$ cat config.mk
export PLATFORM = ihp-sg13g2
export DESIGN_NAME = column_tracer_flat
export DESIGN_NICKNAME = d
export VERILOG_FILES = /design/src/rtl/column_tracer_pkg.sv /design/src/rtl/column_tracer_if.sv /design/src/rtl/column_tracer_divider.sv /design/src/rtl/column_tracer.sv /design/src/flat_wrapper.sv
export SDC_FILE = /design/constraint.sdc
export NUM_CORES = 1
export LEC_CHECK = 0
export ABC_AREA = 1
export BUFFER_PORTS_ARGS = -buffer_cell sg13g2_buf_2
export CAP_MARGIN = 15
export CORE_MARGIN = 20
export CORE_UTILIZATION = 46
export CTS_CLUSTER_DIAMETER = 40
export DETAILED_ROUTE_END_ITERATION = 16
export PLACE_DENSITY = 0.66
export SLEW_MARGIN = 20
export SYNTH_ARGS = -nofsm -noshare
export SYNTH_HDL_FRONTEND = slang
export SYNTH_SLANG_ARGS = --single-unit
$ cat constraint.sdc
create_clock -name clk -period 2.54 [get_ports clk]
set_clock_uncertainty 0.05 [all_clocks]
set_input_delay 0.508 -clock clk [delete_from_list [all_inputs] [get_ports clk]]
set_output_delay 0.508 -clock clk [all_outputs]
set_load 0.01 [all_outputs]
$ cat src/rtl/column_tracer_pkg.sv
// Shared types and default constants for the column tracer and its consumers.
package tracer_pkg;

  typedef enum logic [2:0] {
    StIdle,
    StLoad,
    StDivide,
    StEmit,
    StDone
  } state_e;

  localparam int unsigned DefNumCols = 640;
  localparam int unsigned DefDividend = 240;
  localparam int unsigned DefMaxH = 240;

  // Divisor is col+1, pinned at lim once it no longer fits; lim always exceeds the dividend.
  function automatic int unsigned sat_divisor(int unsigned col, int unsigned lim);
    return (col >= lim) ? lim : col + 1;
  endfunction

endpackage

$ cat src/rtl/column_tracer_if.sv
// Result handshake between column_tracer (master) and its consumer (slave).
interface column_tracer_if #(
  parameter int unsigned COL_W = 10,
  parameter int unsigned H_W   = 8
);
  logic             valid;
  logic             ready;
  logic [COL_W-1:0] column;
  logic             side;
  logic [H_W-1:0]   height;

  modport master (output valid, column, side, height, input ready);
  modport slave  (input valid, column, side, height, output ready);
endinterface

$ cat src/rtl/column_tracer_divider.sv
// Restoring shift-subtract divider: one quotient bit per cycle, H_W cycles per divide.
module seq_divider #(
  parameter int unsigned H_W = 8
) (
  input  logic           clk,
  input  logic           reset,
  input  logic           i_start,
  input  logic [H_W-1:0] i_dividend,
  input  logic [H_W:0]   i_divisor,
  output logic           o_busy,
  output logic [H_W-1:0] o_quotient,
  output logic [H_W:0]   o_remainder
);
  localparam int unsigned CntW = $clog2(H_W + 1);

  logic [H_W-1:0]  r_quo;
  logic [H_W:0]    r_rem;
  logic [H_W:0]    r_div;
  logic [CntW-1:0] r_cnt;
  logic            r_busy;
  logic [H_W:0]    w_trial;
  logic            w_fit;

  // Partial remainder never exceeds the partial dividend, so its top bit is always zero here.
  assign w_trial = {r_rem[H_W-1:0], r_quo[H_W-1]};
  assign w_fit   = (w_trial >= r_div);

  always_ff @(posedge clk) begin
    if (reset) begin
      r_quo  <= '0;
      r_rem  <= '0;
      r_div  <= '0;
      r_cnt  <= '0;
      r_busy <= 1'b0;
    end else if (i_start) begin
      r_quo  <= i_dividend;
      r_rem  <= '0;
      r_div  <= i_divisor;
      r_cnt  <= CntW'(H_W);
      r_busy <= 1'b1;
    end else if (r_busy) begin
      r_rem  <= w_fit ? (w_trial - r_div) : w_trial;
      r_quo  <= {r_quo[H_W-2:0], w_fit};
      r_cnt  <= r_cnt - 1'b1;
      r_busy <= (r_cnt != CntW'(1));
    end
  end

  assign o_busy      = r_busy;
  assign o_quotient  = r_quo;
  assign o_remainder = r_rem;

endmodule

$ cat src/rtl/column_tracer.sv
// Per-column height tracer: height = DIVIDEND / (col+1), clamped, emitted over a valid/ready link.
// Optional macro COLUMN_TRACER_CYCLE_COUNT_EN adds a saturating busy-cycle counter output.
module column_tracer import tracer_pkg::*; #(
  parameter int unsigned NUM_COLS = DefNumCols,
  parameter int unsigned COL_W    = 10,
  parameter int unsigned H_W      = 8,
  parameter int unsigned DIVIDEND = DefDividend,
  parameter int unsigned MAX_H    = DefMaxH
) (
  input  logic           clk,
  input  logic           reset,
  input  logic           enable,
  input  logic           start,
  input  logic [H_W-1:0] debug_height,
  output logic           busy,
  output logic           done,
`ifdef COLUMN_TRACER_CYCLE_COUNT_EN
  output logic [15:0]    cycles,
`endif
  column_tracer_if.master res
);
  localparam int unsigned DivW   = H_W + 1;
  localparam int unsigned CntW   = $clog2(H_W + 1);
  localparam int unsigned DivMax = (1 << DivW) - 1;

  state_e          r_state;
  logic [COL_W-1:0] r_col;
  logic [H_W-1:0]  r_dbg_h;
  logic [CntW-1:0] r_cnt;
  logic            r_valid;
  logic            r_busy;
  logic            r_done;

  logic            w_clr;
  logic            w_div_start;
  logic            w_div_busy;
  logic [DivW-1:0] w_divisor;
  logic [H_W-1:0]  w_quo;
  logic [DivW-1:0] w_rem;
  logic [H_W-1:0]  w_height;
  logic            w_side;

  assign w_clr       = reset | ~enable;
  assign w_div_start = (r_state == StLoad) && (debug_height == '0);
  assign w_divisor   = DivW'(sat_divisor(int'(r_col), DivMax));

  seq_divider #(
    .H_W (H_W)
  ) u_div (
    .clk         (clk),
    .reset       (w_clr),
    .i_start     (w_div_start),
    .i_dividend  (H_W'(DIVIDEND)),
    .i_divisor   (w_divisor),
    .o_busy      (w_div_busy),
    .o_quotient  (w_quo),
    .o_remainder (w_rem)
  );

  always_ff @(posedge clk) begin
    if (w_clr) begin
      r_state <= StIdle;
      r_col   <= '0;
      r_dbg_h <= '0;
      r_cnt   <= '0;
      r_valid <= 1'b0;
      r_busy  <= 1'b0;
      r_done  <= 1'b0;
    end else begin
      unique case (r_state)
        StIdle, StDone: begin
          if (start) begin
            r_state <= StLoad;
            r_col   <= '0;
            r_busy  <= 1'b1;
            r_done  <= 1'b0;
          end
        end
        StLoad: begin
          r_dbg_h <= debug_height;
          r_cnt   <= CntW'(H_W - 1);
          if (debug_height != '0) begin
            r_state <= StEmit;
            r_valid <= 1'b1;
          end else begin
            r_state <= StDivide;
          end
        end
        StDivide: begin
          // Leaves on the same edge as the divider's last iteration.
          if (r_cnt == '0) begin
            r_state <= StEmit;
            r_valid <= 1'b1;
          end else begin
            r_cnt <= r_cnt - 1'b1;
          end
        end
        StEmit: begin
          if (res.ready) begin
            r_valid <= 1'b0;
            if (r_col == COL_W'(NUM_COLS - 1)) begin
              r_state <= StDone;
              r_busy  <= 1'b0;
              r_done  <= 1'b1;
            end else begin
              r_state <= StLoad;
              r_col   <= r_col + 1'b1;
            end
          end
        end
        default: r_state <= StIdle;
      endcase
    end
  end

  // Result fields come from held registers only, so they stay put while ready is low.
  always_comb begin
    w_height = '0;
    w_side   = 1'b0;
    if (r_valid) begin
      if (r_dbg_h != '0) begin
        w_height = r_dbg_h;
      end else if (w_quo == '0) begin
        w_height = H_W'(1);
      end else begin
        w_height = (int'(w_quo) > MAX_H) ? H_W'(MAX_H) : w_quo;
        w_side   = (w_rem == '0);
      end
    end
  end

  assign res.valid  = r_valid;
  assign res.column = r_col;
  assign res.height = w_height;
  assign res.side   = w_side;
  assign busy       = r_busy | w_div_busy;
  assign done       = r_done;

`ifdef COLUMN_TRACER_CYCLE_COUNT_EN
  logic [15:0] r_cycles;

  always_ff @(posedge clk) begin
    if (w_clr) begin
      r_cycles <= '0;
    end else if (((r_state == StIdle) || (r_state == StDone)) && start) begin
      r_cycles <= '0;
    end else if (r_busy && (r_cycles != 16'hFFFF)) begin
      r_cycles <= r_cycles + 1'b1;
    end
  end

  assign cycles = r_cycles;
`endif

endmodule

$ cat src/flat_wrapper.sv
// flat-port wrapper written by rule: the top's interface ports become plain ports
module column_tracer_flat import tracer_pkg::*;
#(
  parameter int unsigned NUM_COLS = DefNumCols,
  parameter int unsigned COL_W    = 10,
  parameter int unsigned H_W      = 8,
  parameter int unsigned DIVIDEND = DefDividend,
  parameter int unsigned MAX_H    = DefMaxH
)
  (clk, reset, enable, start, debug_height, busy, done, res_valid, res_column, res_side, res_height, res_ready);
  column_tracer_if #(.COL_W(COL_W), .H_W(H_W)) res_i ();
  input  logic clk;
  input  logic reset;
  input  logic enable;
  input  logic start;
  input  logic [H_W-1:0] debug_height;
  output logic busy;
  output logic done;
  output wire logic [$bits(res_i.valid)-1:0] res_valid;
  output wire logic [$bits(res_i.column)-1:0] res_column;
  output wire logic [$bits(res_i.side)-1:0] res_side;
  output wire logic [$bits(res_i.height)-1:0] res_height;
  input wire logic [$bits(res_i.ready)-1:0] res_ready;
  assign res_valid = res_i.valid;
  assign res_column = res_i.column;
  assign res_side = res_i.side;
  assign res_height = res_i.height;
  assign res_i.ready = res_ready;
  column_tracer #(.NUM_COLS(NUM_COLS), .COL_W(COL_W), .H_W(H_W), .DIVIDEND(DIVIDEND), .MAX_H(MAX_H)) u_core (.clk(clk), .reset(reset), .enable(enable), .start(start), .debug_height(debug_height), .busy(busy), .done(done), .res(res_i));
endmodule
==> out/qor.yml, run 1 <==
status:
  status: "finished, violations left"
  violations: "max-fanout violations"
clocking:
  root_buffer: "buf_4"
  cts_tree: "built"
  clk_latency_ns: 0.33
  cts_setup_buffers: 0
  cts_buffers: 17
  htree_num_levels: 4
  cts_resized: 0
  clkTransAtPathRegs_ns: 0.03
  hold_buffers: 0
  clockBufferDepth: 2
  cts.sinks: 59
power:
  p_clk_share_pct: 35.6
  power.density_nw_per_um2: 293.5
  power.share.sequential_pct: 60.4
  swShare_pct: 15.88
  comb_power_share_pct: 4.0
  p_total_mw: 2.110
  internal_power_mw: 1.775
  ir_drop_mv: 2.760
  p_sw_uw: 335.2
  p_leak_nw: 361.7
timing:
  rsz0062_at_grt: "false"
  finalMaxSlewViolations: 0
  worst_pin_slew_ns: 0.3258
  fin_crit_ns: 1.992
  finalCritPeriodShare_pct: 78.42
  setup_viol: 0
  drv_fanout: 1
  max_slew_margin_pct: 87.01
  fin_tns_setup_ns: 0
  finalHoldViolations: 0
  fmax_mhz: 502.1
critical_path:
  cp_max_fo: 7
  cp-end-kind: "output pin"
  crit_arrival_ns: 1.43
  critPathRequiredTime_ns: 1.98
  cp-startpoint: "u_core.r_dbg_h[2]"
  r2r_start: "u_core.u_div.o_quotient[7]"
  rr_worst_depth: 16
  cp-endpoint: "res_height[2]"
  rrSetupSlack_ns: 0.71
  reg2reg_to: "u_core.u_div.o_remainder[3]"
  start_kind: "flop"
  crit_type: "flop to output pin"
detailed_routing:
  drt_iter0_markers: 137
  wl_metal3_mm: 4.656
  detail_route.wl_per_cell_um: 19.45
  drtPass1Iterations: 4
  routed_via_density: 5.387
  metal4WireLength_um: 228
  vias: 2925
  ant_nets: 0
  drt_wl_total_mm: 10.56
  wl_metal2_mm: 5.676
  drc_errors: 0
synth:
  syn-cell-area_um2: 5988
  synth-seq-cells: 59
  synthCells: 419
  yosysWarnings: 1
  yosysMostFrequentCell: "nand2_1"
  synth_top_area_cell: "dfrbpq_1"
  yosys-top-cells-count: "68 x nand2_1, 59 x a21oi_1, 59 x dfrbpq_1, 50 x inv_1, 39 x nor2_1"
  synth.area.top_cells: "dfrbpq_1 48%, a21oi_1 8.9%, nand2_1 8.2%"
  synth_top_cell_area_share_pct: 48.27
  synth_seq_area_share_pct: 48.27
  avgSynthCellArea_um2: 14.29
  synth-main-ff-cell: "dfrbpq_1"
  synthDistinctLibCells: 29
floorplan:
  floorplan.initialDensity_pct: 48.01
  top_level_ports: 35
  core_region_area_um2: 12470
  rows: 29
  taps: 0
  die_y_um: 154.1
  die_x_um: 154.1
  dieArea_um2: 23740
global_route:
  grt_start_max_net_pins: 17
  track_usage_pct: 6.424
  grt_overflow_total: 0
  antenna_found_initial: 0
  grt_pass1_vias: 3070
  grt_pass1_wl_mm: 17.71
placement:
  portBuffers: 34
  gp_congestion: 0.4974
  dpl.hpwl_mm: 8.486
flow_run:
  max_cap_violations: 0
layout:
  regArea_um2: 2890
  n_fill_cell: 696
  multi_input_area_um2: 2702
  layout.nets: 553
  flow.area_growth_from_synthesis_pct: 20.09
  layout-drive-gt1-share_pct: 11.42
  diodes: 0
min_path:
  hold_path_class: "flop to flop"
registers in the layout (all words and copies together), names as in the netlist, 3 cells and up:
name and count:
u_core.res.column 10, u_core.u_div.r_div 9, u_core.u_div.o_quotient 8, u_core.r_state 3, u_core.r_dbg_h 8, u_core.r_cnt 4
u_core.u_div.o_remainder 9, u_core.u_div.r_cnt 4
kinds of logic (layout without fill, tap and decap cells):
family / after synthesis / count (layout) / synth area share, %
and+or+nand+nor: 178 / 178 / 24.61
other: 1 / 59 / 0.1212
buffers and inverters: 63 / 129 / 6.485
AOI/OAI and AO/OA: 100 / 100 / 16.15
DFF: 59 / 59 / 48.27
xor gates and xnor gates: 18 / 18 / 4.364
routing by layer:
metal   GRT usage [%]  up-vias  share of wire [%]
Metal5              0        -                  0
Metal4        0.07744        0                2.2
Metal3          10.35       47                 44
Metal2          15.93     1248                 54
Metal1              -     1630                  -
cells in the final DEF (no fill, tap or decap):
master and n:
xnor2_1 11, nand3b_1 1, buf_4 1, or4_1 1, and2_1 1, nor4_1 8, dfrbpq_1 59, xor2_1 7
buf_8 16, inv_2 1, nor2b_1 16, nor2b_2 1, a221oi_1 10, buf_2 34, inv_4 1, nand2_1 68
a22oi_1 3, nor3_1 5, nand4_1 4, nor2_1 39, and3_1 1, nand2_2 7, a21oi_1 59, buf_1 21
o21ai_1 28, nand3_1 15, inv_1 55, nor2_2 1, nand2b_1 10, tiehi 59
worst min-delay path by stage:
stage | start | endpoint | slack [ns] | cells after the start
2_1_floorplan | u_core.r_cnt[3] | u_core.r_cnt[3] | 0.21 | 2
3_3_place_gp | u_core.r_cnt[3] | u_core.r_cnt[3] | 0.22 | 2
3_5_place_dp | u_core.done | u_core.done | 0.23 | 2
4_1_cts | u_core.done | u_core.done | 0.24 | 2
5_1_grt | u_core.done | u_core.done | 0.26 | 2
6_report | u_core.done | u_core.done | 0.24 | 2
layout make-up:
cell class / count / area share [%]
clock buffer: 17 / 5.450
clock inverter: 5 / 0.3785
inverter: 52 / 4.037
multi-input combinational: 296 / 37.57
sequential: 59 / 40.20
tie: 59 / 5.955
timing repair buffer: 55 / 6.409
stage by stage:
step / setup WS [ns] / hold slack [ns] / std cells / util (%) / cell area, µm²
floorplan: 0.8975 / 0.2057 / 477 / - / 6408
global placement: 0.6529 / 0.2178 / 521 / 54.30 / 6771
detailed placement: 0.5813 / 0.2292 / 521 / 54.30 / 6771
CTS: 0.5381 / 0.2378 / 543 / 57.66 / 7190
global route: 0.3479 / 0.2569 / 543 / 57.66 / 7190
finish: 0.5482 / 0.2362 / 543 / 57.66 / 7190
power groups by stage:
stage	registers (mW)	logic, mW	clock network, mW
finish	1.27	0.0840	0.751
global route	1.27	0.0970	0.803
CTS	1.27	0.0825	0.770
detailed placement	1.29	0.0820	0
global placement	1.29	0.0815	0
floorplan	1.29	0.0612	0
worst max-delay path: stages, from the launching register on:
cell,delay (ns)
dfrbpq_1,0.17
inv_1,0.06
nand4_1,0.12
nor4_1,0.19
nand2_1,0.13
inv_1,0.14
nand3_1,0.11
a21oi_1,0.09
buf_2,0.10
(Power assumes the default switching activity.)
==> run 2: changes to the inputs <==
Settings changed: ABC_AREA 1 to 0, PLACE_DENSITY 0.66 to 0.68.
Clock period 2.54 ns to 1.8 ns, I/O delays scaled along.
==> run 2 against run 1 <==
The run ends with max-fanout violations, negative setup slack unresolved. Cell area is 6.4% higher. Global-route usage increased by 0.094 points. Synthesized cell count is 6.4% higher. Via count is 11% higher. Non-clock buffer count is 10 higher. Clock-buffer cell count stayed put. Critical path type unchanged.
==> out/qor.yml, run 2 <==
placement:
  place_inst: 527
  gp_congestion: 0.4798
  place_ws_ns: 0.1161
  portBuffers: 34
  dpl.hpwl_mm: 9.149
critical_path:
  cp_top_family: "simple AND/OR/NAND/NOR gates"
  cp_max_fo: 3
  crit_type: "flop to output pin"
  start_kind: "flop"
  slowest_delay_ns: 0.21
  crit_chain: "or4_1 > nor4_2 > nor2b_2 > and2_2 > a21oi_2 > nor2_1 > buf_2"
  critPathRequiredTime_ns: 1.39
  cp-end-kind: "output pin"
  crit_arrival_ns: 1.41
  critPathBufInv: 1
  critical_path.slowest_cell: "or4_1"
timing:
  finalCritPeriodShare_pct: 101.2
  max_slew_margin_pct: 83.67
  fmax_mhz: 548.8
  fin_crit_ns: 1.822
  setup_viol: 5
  finalHoldViolations: 0
  rsz0062_at_grt: "true"
  setup_ws_ns: -0.02216
  finalMaxSlewViolations: 0
  worst_pin_slew_ns: 0.4094
  drv_fanout: 1
synth:
  synth.area.top_cells: "dfrbpq_1 44%, a21oi_1 7.0%, o21ai_1 5.3%"
  synth_top_area_cell: "dfrbpq_1"
  yosys-top-cells-count: "59 x dfrbpq_1, 51 x a21oi_1, 43 x nand2_1, 39 x nor2_1, 39 x o21ai_1"
  synthCells: 446
  synth-seq-cells: 59
  yosysWarnings: 1
  avgSynthCellArea_um2: 14.84
  syn-cell-area_um2: 6619
  synth_seq_area_share_pct: 43.67
  synthDistinctLibCells: 36
  yosysMostFrequentCell: "dfrbpq_1"
  synth-main-ff-cell: "dfrbpq_1"
  synth_top_cell_area_share_pct: 43.67
floorplan:
  dieArea_um2: 25590
  floorplan.initialDensity_pct: 47.26
  rows: 31
  die_x_um: 160.0
  top_level_ports: 35
  core_region_area_um2: 14010
  taps: 0
  die_y_um: 160.0
power:
  p_clk_share_pct: 35.9
  ir_drop_mv: 5.474
  power.share.sequential_pct: 60.3
  p_leak_nw: 422.6
  swShare_pct: 15.87
  power.density_nw_per_um2: 388.7
  comb_power_share_pct: 3.7
  internal_power_mw: 2.501
  p_sw_uw: 471.8
clocking:
  htree_num_levels: 4
  clkTransAtPathRegs_ns: 0.03
  hold_buffers: 0
  cts.sinks: 59
  cts_tree: "built"
  clockBufferDepth: 2
  root_buffer: "buf_4"
  clk_latency_ns: 0.33
  cts_buffers: 17
layout:
  multi_input_area_um2: 3266
  stdcell_count: 554
  flow.area_growth_from_synthesis_pct: 15.54
  layout-drive-gt1-share_pct: 14.08
  diodes: 0
  layout.nets: 564
  largest_register_ffs: 10
  n_fill_cell: 827
  final_common_cell: "tiehi"
  regArea_um2: 2896
  layout_common_cells: "59 x tiehi, 56 x dfrbpq_1, 47 x a21oi_1"
detailed_routing:
  wl_metal2_mm: 6.711
  ant_nets: 0
  drt_iter0_markers: 174
  routed_via_density: 5.848
  detail_route.wl_per_cell_um: 21.52
  wl_metal3_mm: 4.793
  metal4WireLength_um: 398
  drt_wl_total_mm: 11.92
  drc_errors: 0
  drtPass1Iterations: 4
  vias: 3240
global_route:
  track_usage_pct: 6.517
  antenna_found_initial: 0
  grt_pass1_wl_mm: 19.65
  grt_pass1_vias: 3225
  grt_start_max_net_pins: 17
  grt_overflow_total: 0
status:
  status: "finished, violations left"
  violations: "max-fanout violations, negative setup slack"
min_path:
  hold_path_class: "primary input to flop"
flow_run:
  max_cap_violations: 0
==> run 2: cell types whose count changed after synthesis, sizes merged, moves of 6 or more <==
cell,change
nand2b,+7
and2,+6
nor3,+8
or3,+6
inv,-33
or2,+9
o21ai,+11
a21oi,-7
nand2,-32
buf,+26
==> run 2: worst paths after layout <==
| kind | start | end | slack (ns) | depth (start not counted) |
|---|---|---|---|---|
| worst max-delay path | u_core.r_dbg_h[4] | res_height[1] | -0.02 | 7 |
| worst min-delay path | start | u_core.done | 0.17 | 2 |
| worst max register to register | u_core.res.column[1] | u_core.res.column[4] | 0.14 | 7 |
| worst min register to register | u_core.r_cnt[3] | u_core.r_cnt[3] | 0.25 | 1 |
==> run 2: per-layer routing <==
metal | part of all wire (%) | global-route usage [%]
Metal5 | 0.15 | 0
Metal4 | 3.3 | 0
Metal3 | 40 | 9.458
Metal2 | 56 | 17.59
==> run 2: power groups by stage <==
stage | combinational (mW) | clock [mW] | sequential (mW)
after floorplan | 0.0752 | 0 | 1.81
after global placement | 0.0974 | 0 | 1.81
after detailed placement | 0.100 | 0 | 1.81
after CTS | 0.104 | 1.10 | 1.79
after global routing | 0.125 | 1.15 | 1.79
final | 0.111 | 1.07 | 1.79
==> run 2: metrics by stage <==
| stage | util (%) | area (µm²) | total power, mW | setup TNS (ns) | hold WS (ns) |
|---|---|---|---|---|---|
| floorplan | - | 7040 | 1.882 | 0 | 0.2211 |
| global placement | 50.89 | 7127 | 1.907 | 0 | 0.2378 |
| detailed placement | 50.89 | 7127 | 1.911 | 0 | 0.2385 |
| CTS | 54.11 | 7579 | 2.996 | -0.003408 | 0.1514 |
| global route | 54.61 | 7648 | 3.071 | -0.9170 | 0.1440 |
| finish | 54.61 | 7648 | 2.973 | -0.04048 | 0.1674 |
==> run 2: logic make-up after synthesis <==
| group | count (synthesis) | share of synthesized area [%] |
|---|---|---|
| AND/OR/NAND/NOR | 200 | 27.58 |
| flip-flops | 59 | 43.67 |
| multiplexers | 5 | 1.371 |
| buffers and inverters | 56 | 7.758 |
| AO/OA/AOI/OAI | 111 | 16.44 |
| XOR/XNOR | 14 | 3.070 |
| other | 1 | 0.1097 |
==> run 2: final cells by class <==
| class | count | area share (%) |
|---|---|---|
| flip-flops and latches | 59 | 37.86 |
| repair buffers | 65 | 6.999 |
| multi-input cells | 330 | 42.70 |
| tie cells | 59 | 5.599 |
| clock inverters | 5 | 0.3559 |
| inverters | 19 | 1.352 |
| clock buffers | 17 | 5.125 |
==> run 2: timing repair <==
action / 4_1_cts / 5_1_grt
resized for setup: 4 / 11
setup buffers: 2 / 3
pin swaps: 0 / 5
setup endpoints to repair: 8 / 16
==> run 2: worst register-to-register path: stages (launching register included) <==
cell and delay, ns:
dfrbpq_1 0.26, and4_2 0.28, nand4_1 0.23, nor4_2 0.20, or2_1 0.13, buf_1 0.18
o21ai_1 0.11, a21oi_1 0.07
==> run 3: changes to the inputs <==
==> constraint.sdc (replaced) <==
create_clock -name clk -period 1.8 [get_ports clk]
set_clock_uncertainty 0.05 [all_clocks]
set_input_delay 0.54 -clock clk [delete_from_list [all_inputs] [get_ports clk]]
set_output_delay 0.54 -clock clk [all_outputs]
set_load 0.01 [all_outputs]
==> run 3 against run 2 <==
The flow still finishes with violations (max-fanout violations, negative setup slack). Highest routed layer is now Metal4. Via count up 1.3%. First-iteration DRC count down 20%. Sequential share of layout area down 0.28 points. Sequential cell count unchanged. Clock power about the same. Critical endpoint is now res_height[3]. Hold slack better by 0.080 ns. Cell count up 1.1%. Global-route usage up 0.10 points. Critical path depth unchanged. Utilization up 0.40 points. Register-to-register slack better by 0.03 ns. Cell area up 0.74%.
==> out/qor.yml, run 3 (same netlist as run 2, synthesis figures left out) <==
detailed_routing:
  ant_nets: 0
  metal4WireLength_um: 420
  wl_metal2_mm: 6.679
  vias: 3283
  wl_metal3_mm: 4.818
  drt_iter0_markers: 140
  routed_via_density: 5.863
  drtPass1Iterations: 4
  detail_route.wl_per_cell_um: 21.28
  drt_wl_total_mm: 11.92
  drc_errors: 0
global_route:
  grt_start_max_net_pins: 17
  track_usage_pct: 6.617
  grt_overflow_total: 0
  antenna_found_initial: 0
  grt_pass1_wl_mm: 19.70
  grt_pass1_vias: 3233
power:
  p_sw_uw: 467.3
  power.density_nw_per_um2: 385.7
  ir_drop_mv: 4.069
  internal_power_mw: 2.504
  power.share.sequential_pct: 60.4
  p_clk_share_pct: 35.8
  p_leak_nw: 420.0
  swShare_pct: 15.73
  comb_power_share_pct: 3.8
placement:
  dpl.hpwl_mm: 9.110
  gp_congestion: 0.4783
  place_inst: 531
  portBuffers: 34
  place_area_um2: 7158
floorplan:
  top_level_ports: 35
  floorplan.initialDensity_pct: 47.26
  die_y_um: 160.0
  die_x_um: 160.0
  core_region_area_um2: 14010
  dieArea_um2: 25590
  taps: 0
  rows: 31
critical_path:
  cp-end-kind: "output pin"
  crit_arrival_ns: 1.35
  r2r_start: "u_core.res.column[3]"
  cp_max_fo: 3
  rrSetupSlack_ns: 0.17
  rr_worst_depth: 7
  start_kind: "flop"
  reg2reg_to: "u_core.res.column[4]"
  critPathRequiredTime_ns: 1.21
  crit_type: "flop to output pin"
clocking:
  clk_latency_ns: 0.33
  root_buffer: "buf_4"
  cts_buffers: 17
  hold_buffers: 0
  cts.sinks: 59
  clockBufferDepth: 2
  htree_num_levels: 4
  clkTransAtPathRegs_ns: 0.03
  cts_tree: "built"
status:
  status: "finished, violations left"
  violations: "max-fanout violations, negative setup slack"
min_path:
  min_to: "u_core.r_cnt[3]"
  whs_path_depth: 1
  worstHoldStart: "u_core.r_cnt[3]"
  hold_path_class: "flop to flop"
layout:
  n_fill_cell: 829
  largest_register_ffs: 10
  stdcell_count: 560
  diodes: 0
  layout_common_cells: "59 x tiehi, 56 x dfrbpq_1, 45 x a21oi_1"
  final_common_cell: "tiehi"
  layout.nets: 570
  final_util_pct: 55.01
  layout-drive-gt1-share_pct: 14.46
  flow.area_growth_from_synthesis_pct: 16.39
  fin_area_um2: 7704
timing:
  fin_tns_setup_ns: -1.145
  setup_viol: 9
  finalHoldViolations: 0
  setup_ws_ns: -0.1442
  fmax_mhz: 514.4
  worst_pin_slew_ns: 0.4337
  hold_ws_ns: 0.2472
  rsz0062_at_grt: "true"
  finalMaxSlewViolations: 0
  finalCritPeriodShare_pct: 108.0
  drv_fanout: 1
  fin_crit_ns: 1.944
  max_slew_margin_pct: 82.70
flow_run:
  max_cap_violations: 0
[run 3: cell types whose count changed in the layout (fill, tap and decap cells not counted), sizes merged]
cell  previous run  this run
buf             82        88
[run 3: area by class of cell]
type,instances,area (µm²),share of cell area (%)
Multi-Input combinational cell,330,3275,42.51
Clock buffer,17,391.9,5.087
Timing Repair Buffer,71,582.4,7.560
Tie cell,59,428.2,5.558
Clock inverter,5,27.22,0.3533
Inverter,19,103.4,1.342
Sequential cell,59,2896,37.59
[run 3: worst max-delay path by stage]
stage,start,slack (ns),to,depth (start not counted)
final,u_core.r_dbg_h[3],-0.14,res_height[3],7
after global routing,u_core.r_dbg_h[4],-0.27,res_height[7],7
after CTS,u_core.r_dbg_h[3],-0.16,res_height[2],7
after detailed placement,debug_height[0],0.12,u_core.u_div.o_remainder[0],7
after global placement,debug_height[3],0.15,u_core.u_div.o_remainder[5],9
after floorplan,u_core.r_dbg_h[2],0.20,res_height[2],6
[run 3: stage by stage]
step	setup WS, ns	total power [mW]
4_1_cts	-0.1621	2.998
2_1_floorplan	0.1962	1.882
3_3_place_gp	0.1514	1.908
3_5_place_dp	0.1200	1.910
6_report	-0.1442	2.972
5_1_grt	-0.2672	3.077
[run 3: metal layers]
layer	GRT usage [%]	part of all wire, %
Metal2	17.33	56
Metal5	0	0
Metal3	9.958	40
Metal4	0.07058	3.5
[run 3: repair_timing]
action,in CTS,in global routing
setup buffers,6,1
resized for setup,13,4
endpoints found under the setup margin,8,15
pin swaps,4,1
[run 3: worst max-delay path, cell delays in order (launching register included)]
cell and delay, ns:
dfrbpq_2 0.18, or4_1 0.21, nor4_2 0.12, nor2b_2 0.15, and2_2 0.14, a21oi_2 0.07
nor2_1 0.06, buf_2 0.10
[run 3: power groups by stage]
stage,registers [mW],logic (mW),clock network [mW]
after floorplan,1.81,0.0752,0
after global placement,1.81,0.0983,0
after detailed placement,1.81,0.0992,0
after CTS,1.79,0.109,1.10
after global routing,1.79,0.128,1.16
final,1.79,0.113,1.06
